### src/rtl/recirc_pkg.sv
// recirc_pkg: FSM state encoding and default lane count for the recirculation scheduler.
package recirc_pkg;
    localparam int LANES_DEF = 4;
    typedef enum logic [2:0] {
        ST_RESET  = 3'd0,
        ST_INIT   = 3'd1,
        ST_IDLE   = 3'd2,
        ST_ACTIVE = 3'd3,
        ST_ERROR  = 3'd4
    } state_t;
endpackage

### src/rtl/recirc_lane_counter.sv
// recirc_lane_counter: per-lane saturating count of consecutive recirculations.
module recirc_lane_counter #(
    parameter int MAX = 8
) (
    input  logic       clk_f,
    input  logic       reset,
    input  logic       inc,
    input  logic       clr,
    output logic [7:0] cnt,
    output logic       sat
);
    assign sat = cnt == 8'(MAX);
    always_ff @(posedge clk_f or negedge reset)
        if (!reset) cnt <= '0;
        else if (clr) cnt <= '0;
        else if (inc && !sat) cnt <= cnt + 8'd1;
endmodule

### src/rtl/recirc_scheduler.sv
// recirc_scheduler: per-lane forward/recirculate decisions and stage sequencing.
// Define RECIRC_WATCHDOG_EN to build the per-lane stuck-lane watchdog and ERROR state.
module recirc_scheduler
    import recirc_pkg::*;
#(
    parameter int LANES       = LANES_DEF,
    parameter int MAX_RECIRC  = 8,
    parameter int INIT_CYCLES = 4
) (
    input  logic             clk_f,
    input  logic             reset,
    input  logic             init,
    input  logic [LANES-1:0] valid_in,
    input  logic [LANES-1:0] fifo_afull,
    input  logic [LANES-1:0] fifo_empty,
    output logic [LANES-1:0] fwd_en,
    output logic [LANES-1:0] recirc_en,
    output logic             IDLE_OUT,
    output logic [2:0]       state,
    output logic [LANES-1:0] error_lane
);
    state_t st, nxt;
    logic [3:0] init_cnt;
    logic run, hold;
    logic [LANES-1:0] hit;
    assign run   = st == ST_IDLE || st == ST_ACTIVE;
    assign hold  = st == ST_RESET || st == ST_INIT;
    assign state = st;
`ifdef RECIRC_WATCHDOG_EN
    logic [LANES-1:0] inc, clr, sat;
    logic [7:0] cnt [LANES];
    assign inc = {LANES{run}} & valid_in & fifo_afull;
    assign clr = ~valid_in | ({LANES{run}} & ~fifo_afull);
    for (genvar i = 0; i < LANES; i++) begin : g_cnt
        recirc_lane_counter #(.MAX(MAX_RECIRC)) u_cnt (
            .clk_f(clk_f),
            .reset(reset),
            .inc(inc[i]),
            .clr(clr[i]),
            .cnt(cnt[i]),
            .sat(sat[i])
        );
        // a saturated lane that keeps recirculating still counts as reaching the limit
        assign hit[i] = inc[i] && (sat[i] || cnt[i] == 8'(MAX_RECIRC - 1));
    end
    always_ff @(posedge clk_f or negedge reset)
        if (!reset) error_lane <= '0;
        else error_lane <= (nxt == ST_INIT) ? '0 : error_lane | hit;
`else
    assign hit        = '0;
    assign error_lane = '0;
`endif
    always_comb begin
        nxt = st;
        if (init) nxt = ST_INIT;
        else
            case (st)
                ST_RESET:  nxt = ST_INIT;
                ST_INIT:   nxt = init_cnt >= 4'(INIT_CYCLES - 1) ? ST_IDLE : ST_INIT;
                ST_IDLE:   nxt = |valid_in ? ST_ACTIVE : ST_IDLE;
                ST_ACTIVE: nxt = |hit ? ST_ERROR : (!(|valid_in) && &fifo_empty) ? ST_IDLE : ST_ACTIVE;
                default:   nxt = st;
            endcase
    end
    always_ff @(posedge clk_f or negedge reset)
        if (!reset) begin
            st        <= ST_RESET;
            init_cnt  <= '0;
            fwd_en    <= '0;
            recirc_en <= '0;
            IDLE_OUT  <= 1'b0;
        end else begin
            st        <= nxt;
            init_cnt  <= (st == ST_INIT && nxt == ST_INIT && !init) ? init_cnt + 4'd1 : 4'd0;
            fwd_en    <= {LANES{run}} & valid_in & ~fifo_afull;
            recirc_en <= (({LANES{run}} & fifo_afull) | {LANES{hold}}) & valid_in;
            IDLE_OUT  <= nxt == ST_IDLE;
        end
endmodule

### config.mk
export PLATFORM = asap7
export DESIGN_NAME = recirc_scheduler
export DESIGN_NICKNAME = d
export VERILOG_FILES = /design/src/rtl/recirc_pkg.sv /design/src/rtl/recirc_lane_counter.sv /design/src/rtl/recirc_scheduler.sv
export SDC_FILE = /design/constraint.sdc
export NUM_CORES = 1
export LEC_CHECK = 0
export ABC_AREA = 1
export BUFFER_PORTS_ARGS = -buffer_cell BUFx2_ASAP7_75t_R
export CORE_AREA = 1 1 6.1 6.3
export CORNER = TC
export CTS_BUF_LIST = BUFx16f_ASAP7_75t_R
export DETAILED_ROUTE_END_ITERATION = 8
export DIE_AREA = 0 0 7.1 7.3
export PLACE_DENSITY_LB_ADDON = 0.1
export SYNTH_ARGS = -nofsm -noshare
export SYNTH_HDL_FRONTEND = slang
export SYNTH_SLANG_ARGS = --single-unit
### constraint.sdc
# times in ps, capacitances in fF
create_clock -name clk_f -period 328 [get_ports clk_f]
set_input_delay 32.8 -clock clk_f [delete_from_list [all_inputs] [get_ports clk_f]]
set_output_delay 32.8 -clock clk_f [all_outputs]
set_load 1 [all_outputs]
==> reports/results.ini, run 1 <==
[run_status]
outcome = finished clean

[floorplanning]
die_w_um = 7.10
core_um2 = 25.8
die_area_um2 = 51.8
start_util_pct = 38.5
io-pin-count = 31
num_rows = 19
fp.dieH_um = 7.30

[cells_and_area]
fill_cells = 157
regArea_um2 = 5.31
n_antenna_cell = 0
drive_gt1_share_pct = 40.7
final_net_count = 124
multi_input_area_um2 = 3.09
mostFrequentLayoutCells = 26 x BUFx2, 14 x DFFASRHQNx1, 14 x TIEHIx1, 14 x INVx1, 6 x NOR2x1
final_common_cell = BUFx2
syn_to_final_growth_pct = 41.7

[clock_tree]
postCtsSetupRepairBufs = 0
cts_max_level = 1
cts_hold_buf = 0
numCtsBuffers = 3
clock_sinks = 14
clk_pin_slew_worst_paths_ps = 9
cts_resized = 0
clk_latency_ps = 35
clock-root-buffer = BUFx16f
cts_buffer_depth = 2
cts_tree = built

[timing]
max-slew-margin-rel_pct = 67.5
tns_ps = 0
rsz0062_at_grt = no
period_share_pct = 64.7
layout_setup_ws_ps = 116
slew_viol_final = 0
hold_viol_final = 0
setup_violations = 0
finalClockSkew_ps = 1.23
tightest_slew_ps = 104
max_freq_mhz = 4710
min_period_ps = 212

[worst_setup_path]
slowest_stage = DFFASRHQNx1
end_kind = output port
reg2reg_to = IDLE_OUT
r2r-start = state[2]
critPathMaxFanout = 8
crit_required_ps = 295
start_kind = flop
regToRegSetupSlack_ps = 124
crit_chain = INVx6 > BUFx2
slowest_delay_ps = 93
endpoint = state[1]
rr_worst_depth = 5
critPathArrivalTime_ps = 180
critPathLaunch = state[1]
worstSetupPathType = flop to output port

[pwr]
p_per_area_nw_per_um2 = 10900
peakVddDrop_v = 0.00530
leakagePower_uw = 0.00980

[detailed_routing]
drt_wl_total_um = 175
first_iter_violations = 11
ant_nets = 0
wl_m2_um = 58
drtPass1Iterations = 2
maxUsedRoutingLayer = M5
route.m4.wl_um = 19
wl_per_cell_um = 1.20
drc_errors = 0
routed-wl-m3_um = 89
vias_per_cell = 4.71
vias = 688

[synthesis]
syn_inst = 68
synth_area_um2 = 9.93
synth.distinct_cells = 20
ys_warn_count = 1
syn_avg_cell_area_um2 = 0.146
seq_area_frac_synth_pct = 53.5
ys_ff_latch = 14

[placed_design]
place_congestion = 0.502
dp_slack_ps = 126
io_buffers = 26
dp_hpwl_um = 145

[worst_hold_path]
hold_class = input port to asynchronous set/reset pin

[global_route]
track_usage_pct = 4.52
grt_overflow = 0
grt_pass1_vias = 680
grt_max_degree = 15
grt_pass1_wl_um = 295

[flow_run]
maxCapViolCount = 0

## state kept, by name, summed over array words and instances, names as in the netlist
register	flops
fwd_en	4
recirc_en	4
state	3
init_cnt	2
IDLE_OUT	1
## per-layer routing
| layer | up-vias | GRT usage, % |
|---|---|---|
| M7 | - | 0 |
| M6 | 0 | 0 |
| M5 | 0 | 1.79 |
| M4 | 15 | 1.95 |
| M3 | 50 | 9.70 |
| M2 | 357 | 8.64 |
| M1 | 266 | - |
## worst min-delay path by stage
| stage | from | endpoint | cells after the start |
|---|---|---|---|
| 6_report | reset | fwd_en[1] | 1 |
| 5_1_grt | reset | fwd_en[1] | 1 |
| 3_3_place_gp | reset | recirc_en[1] | 1 |
| 2_1_floorplan | reset | IDLE_OUT | 0 |
| 4_1_cts | reset | state[1] | 1 |
| 3_5_place_dp | reset | fwd_en[1] | 1 |
## where the power goes
part	switching (uW)	leakage (uW)	internal, uW
Clock	21.9	0.00159	63.9
Combinational	11.5	0.00598	10.9
Sequential	4.16	0.00224	41.2
Total	37.6	0.00980	116
## cells in the mapped netlist
cell,instances,area share [%]
AND4x2,2,2.3
DFFASRHQNx1,14,53
NOR2x2,1,1.5
INVx6,1,1.2
INVx2,1,0.59
AND4x1,4,4.1
OA211x2,4,4.7
BUFx2,4,2.9
NAND2x1,3,2.6
TIEHIx1,1,0.44
TIELOx1,1,0.44
AND2x4,1,1.5
INVx1,14,6.2
AOI211x1,1,1.8
OAI21x1,1,1.2
AOI21x1,3,3.5
BUFx6f,2,2.9
AND2x2,3,2.6
INVx3,1,0.73
NOR2x1,6,5.3
## through the flow
stage	std cells	utilization, %	hold slack, ps	total power, uW	cell area [um2]
3_5_place_dp	142	50.7	40.6	68.5	13.0
5_1_grt	146	54.6	4.79	157	14.1
4_1_cts	146	54.6	3.99	155	14.1
3_3_place_gp	142	50.7	40.7	68.4	13.0
2_1_floorplan	84	-	11.6	61.2	10.6
6_report	146	54.6	3.22	154	14.1
## critical path, delay by kind of cell, from the launching register on
| family | cells | cell delay, ps |
|---|---|---|
| buf+inv | 2 | 49 |
| flops | 1 | 93 |
## cell families after synthesis
kind of cell,count (synthesis),share of synthesized area [%]
compound gates,9,11.2
buf+inv,23,14.5
flops,14,53.5
other cells,2,0.881
simple gates,20,20.0
## layout make-up
type	count	share of cell area [%]
inverter	17	6.11
timing repair buffer	26	13.5
clock buffer	3	6.84
sequential	14	37.7
multi-input combinational	29	22.0
clock inverter	1	0.415
tap	38	7.88
tie	18	5.60
No activity file was read; power rests on OpenSTA's default activity.
==> inputs of run 2 (changes only) <==
- clock period: 328 -> 175 ps (I/O delays scaled with it)
==> run 2 against run 1 <==
Net effect:
- flip-flop and latch count did not move
- count of clock-buffer cells in the layout did not move
- via count rose by 0.15%
- critical endpoint is now IDLE_OUT
- register-to-register slack got worse by 120 ps
==> reports/results.ini, run 2 (synthesis results as in run 1) <==
[timing]
max-slew-margin-rel_pct = 81.0
finalClockSkew_ps = 1.29
tns_ps = 0
setup_violations = 0
whs_ps = 2.79
rsz0062_at_grt = no
period_share_pct = 96.2
tightest_slew_ps = 60.7
hold_viol_final = 0
slew_viol_final = 0
layout_setup_ws_ps = 6.57
max_freq_mhz = 5940
min_period_ps = 168

[run_status]
outcome = finished clean

[clock_tree]
cts_tree = built
clock-root-buffer = BUFx16f
clock_sinks = 14
cts_resized = 0
numCtsBuffers = 3
cts_max_level = 1
clk_pin_slew_worst_paths_ps = 8
cts_buffer_depth = 2
clk_latency_ps = 35

[detailed_routing]
drtPass1Iterations = 2
first_iter_violations = 10
drc_errors = 0
routed-wl-m3_um = 80
maxUsedRoutingLayer = M5
vias_per_cell = 4.56
drt_wl_total_um = 174
ant_nets = 0
wl_m2_um = 62
wl_per_cell_um = 1.15
vias = 689
route.m4.wl_um = 15

[worst_setup_path]
crit_chain = BUFx3 > AOI21x1 > AND2x2
critPathArrivalTime_ps = 186
end_kind = flop
start_kind = flop
slowest_stage = DFFASRHQNx1
reg2reg_to = IDLE_OUT
regToRegSetupSlack_ps = 7
critPathMaxFanout = 6
path_depth = 3
critPathLaunch = state[1]
critPathTopFamily = flip-flops
worst-path-buf-inv = 1
slowest_delay_ps = 75
endpoint = IDLE_OUT
crit_required_ps = 192
rr_worst_depth = 3
r2r-start = state[1]
worstSetupPathType = flop to flop

[cells_and_area]
mostFrequentLayoutCells = 27 x BUFx2, 14 x DFFASRHQNx1, 14 x TIEHIx1, 14 x INVx1, 6 x NOR2x1
final_net_count = 130
final_common_cell = BUFx2
drive_gt1_share_pct = 43.4
post-route-util_pct = 56.6
n_antenna_cell = 0
syn_to_final_growth_pct = 46.8

[global_route]
track_usage_pct = 4.64
grt_pass1_vias = 697
grt_max_degree = 15
grt_pass1_wl_um = 286
grt_overflow = 0

[floorplanning]
num_rows = 19
die_area_um2 = 51.8
io-pin-count = 31
core_um2 = 25.8
fp.dieH_um = 7.30
die_w_um = 7.10
start_util_pct = 38.5

[placed_design]
dp_slack_ps = 9.66
place_congestion = 0.480
dp_hpwl_um = 147
io_buffers = 26

[worst_hold_path]
hold_class = input port to flop
whs_path_depth = 2

[flow_run]
maxCapViolCount = 0

[pwr]
peakVddDrop_v = 0.00994
leakagePower_uw = 0.0109
power_uw = 290
p_per_area_nw_per_um2 = 19900

## run 2: cell count changes in the layout (fill, tap and decap cells not counted)
cell	before	now
BUFx3	0	4
BUFx6f	0	1
BUFx2	26	27
INVx2	2	1
## run 2: layer usage
layer	GRT usage [%]	up-vias
M7	0	-
M2	8.05	352
M1	-	277
M6	0	0
M3	8.94	41
M4	2.92	19
M5	3.16	0
## run 2: power breakdown
part,switching (uW),internal (uW)
Sequential,5.33,77.2
Clock,38.1,118
Combinational,25.2,25.9
Total,68.7,221
## run 2: cell type report
| type | instances | area, um2 |
|---|---|---|
| Sequential cell | 14 | 5.31 |
| Tap cell | 38 | 1.11 |
| Inverter | 17 | 0.860 |
| Multi-Input combinational cell | 29 | 3.09 |
| Timing Repair Buffer | 32 | 2.46 |
| Tie cell | 18 | 0.787 |
| Fill cell | 164 | 11.2 |
| Clock buffer | 3 | 0.962 |
## run 2: how the worst min path moves through the flow
stage	endpoint	startpoint	slack (ps)
6_report	state[1]	init	3
3_5_place_dp	recirc_en[1]	reset	25
3_3_place_gp	recirc_en[1]	reset	25
5_1_grt	state[2]	init	3
2_1_floorplan	IDLE_OUT	reset	-4
4_1_cts	state[1]	init	4
## run 2: repair_timing
action,in CTS,in global routing
hold endpoints to repair,14,0
setup buffers,0,1
hold buffers,1,0
setup endpoints to repair,0,1
## run 2: metrics by stage
stage	area, um2	cells
after global routing	14.6	151
after detailed placement	13.4	146
after global placement	13.4	146
final	14.6	151
after floorplan	10.6	84
after CTS	14.4	150
==> inputs of run 3 (changes only) <==
- CELL_PAD_IN_SITES_DETAIL_PLACEMENT: not set -> 0
- CELL_PAD_IN_SITES_GLOBAL_PLACEMENT: not set -> 2
- CORE_AREA: 1 1 6.1 6.3 -> 1 1 7.2 7.4
- DIE_AREA: 0 0 7.1 7.3 -> 0 0 8.2 8.4
==> run 3 against run 2 <==
Net effect:
- die area is 33% higher
- non-clock buffer count up 3
- clock power grew 4%
- clock skew down 0.083 ps
- via count down 0.73%
- sequential power barely moved
- combinational power is 4.7% higher
- total power grew 2.6%
- worst setup slack better by 2.6 ps
- count of clock-buffer cells in the layout unchanged
- worst hold slack worse by 0.75 ps
- critical path type unchanged
- critical endpoint unchanged
==> reports/results.ini, run 3 (synthesis results as in run 1) <==
[run_status]
outcome = finished clean

[clock_tree]
clk_pin_slew_worst_paths_ps = 9
cts_buffer_depth = 2
clock_sinks = 14
clock-root-buffer = BUFx16f
cts_max_level = 1
clk_latency_ps = 35
cts_tree = built
numCtsBuffers = 3

[worst_setup_path]
crit_required_ps = 193
slowest_delay_ps = 74
slowest_stage = DFFASRHQNx1
start_kind = flop
critPathMaxFanout = 6
end_kind = flop
crit_chain = BUFx3 > AOI21x1 > AND2x2
critPathLaunch = state[1]
critPathTopFamily = flip-flops
critPathArrivalTime_ps = 184
worst-path-buf-inv = 1
r2r-start = state[1]
worstSetupPathType = flop to flop

[worst_hold_path]
hold_class = input port to flop
min_from = init

[global_route]
grt_pass1_wl_um = 308
grt_overflow = 0
grt_pass1_vias = 704
track_usage_pct = 3.69
grt_max_degree = 15

[detailed_routing]
wl_per_cell_um = 1.17
drc_errors = 0
first_iter_violations = 1
vias = 684
routed-wl-m3_um = 85
drtPass1Iterations = 2
ant_nets = 0
wl_m2_um = 70
route.m4.wl_um = 20
drt_wl_total_um = 190
maxUsedRoutingLayer = M5
vias_per_cell = 4.20

[cells_and_area]
drive_gt1_share_pct = 45.3
final_cell_area_um2 = 15.1
fill_cells = 206
final_net_count = 133
final_common_cell = BUFx2
mostFrequentLayoutCells = 27 x BUFx2, 14 x DFFASRHQNx1, 14 x TIEHIx1, 14 x INVx1, 8 x BUFx3
instances_no_fill = 163
syn_to_final_growth_pct = 51.8
n_antenna_cell = 0

[timing]
tns_ps = 0
max_freq_mhz = 6030
max-slew-margin-rel_pct = 80.8
setup_violations = 0
layout_setup_ws_ps = 9.20
rsz0062_at_grt = no
hold_viol_final = 0
period_share_pct = 94.7
slew_viol_final = 0
min_period_ps = 166
finalClockSkew_ps = 1.20
whs_ps = 2.04
tightest_slew_ps = 61.5

[floorplanning]
io-pin-count = 31
core_um2 = 38.2
num_rows = 23
start_util_pct = 26.0
die_w_um = 8.20
fp.dieH_um = 8.40
die_area_um2 = 68.9

[placed_design]
dp_hpwl_um = 159
placed_cells = 154
dpl-instance-area_um2 = 13.6
io_buffers = 26
place_congestion = 0.476
dp_slack_ps = 10.2

[pwr]
p_per_area_nw_per_um2 = 19700
leakagePower_uw = 0.0113
peakVddDrop_v = 0.00637

[flow_run]
maxCapViolCount = 0

==> run 3: path summary, 6_finish.rpt <==
| check | endpoint | slack (ps) | cells after the start |
|---|---|---|---|
| max in group asynchronous | state[1] | 156 | 2 |
| worst min register to register | init_cnt[1] | 75 | 2 |
| worst min-delay path | state[1] | 2 | 2 |
| worst max register to register | IDLE_OUT | 9 | 3 |
| min in group asynchronous | init_cnt[0] | 4 | 2 |
| worst max-delay path | IDLE_OUT | 9 | 3 |
==> run 3: layer usage <==
layer  vias to the layer above  track usage [%]
M3                          39             7.07
M4                          16             2.28
M7                           -                0
M2                         345             6.81
M1                         284                -
M6                           0                0
M5                           0             2.13
==> run 3: area by class of cell <==
class	count	area, um2	area share (%)
Clock buffer	3	0.962	6.38
Clock inverter	1	0.0583	0.387
Inverter	17	0.860	5.71
Multi-Input combinational cell	29	3.09	20.5
Sequential cell	14	5.31	35.2
Tap cell	46	1.34	8.90
Tie cell	18	0.787	5.22
Timing Repair Buffer	35	2.67	17.7
==> run 3: worst reg2reg max path, stage by stage (launching register included) <==
cell and delay [ps]:
DFFASRHQNx1 74, BUFx3 35, AOI21x1 17, AND2x2 22
==> run 3: stage by stage <==
stage          total power, uW  util, %
2_1_floorplan              115        -
3_3_place_gp               133     35.7
3_5_place_dp               133     35.7
4_1_cts                    297     38.5
5_1_grt                    307     39.4
6_report                   298     39.4
==> run 3: what timing repair did <==
action / in CTS / in global routing
endpoints found under the setup margin: 0 / 1
gates resized for setup: 0 / 0
setup buffers: 0 / 4
hold buffers: 1 / 0
endpoints found under the hold margin: 14 / 0
==> run 3: power by group <==
group,internal (uW),leakage [uW],switching [uW]
clock network,120,0.00159,41.7
registers,77.1,0.00224,5.29
logic,27.7,0.00747,25.8
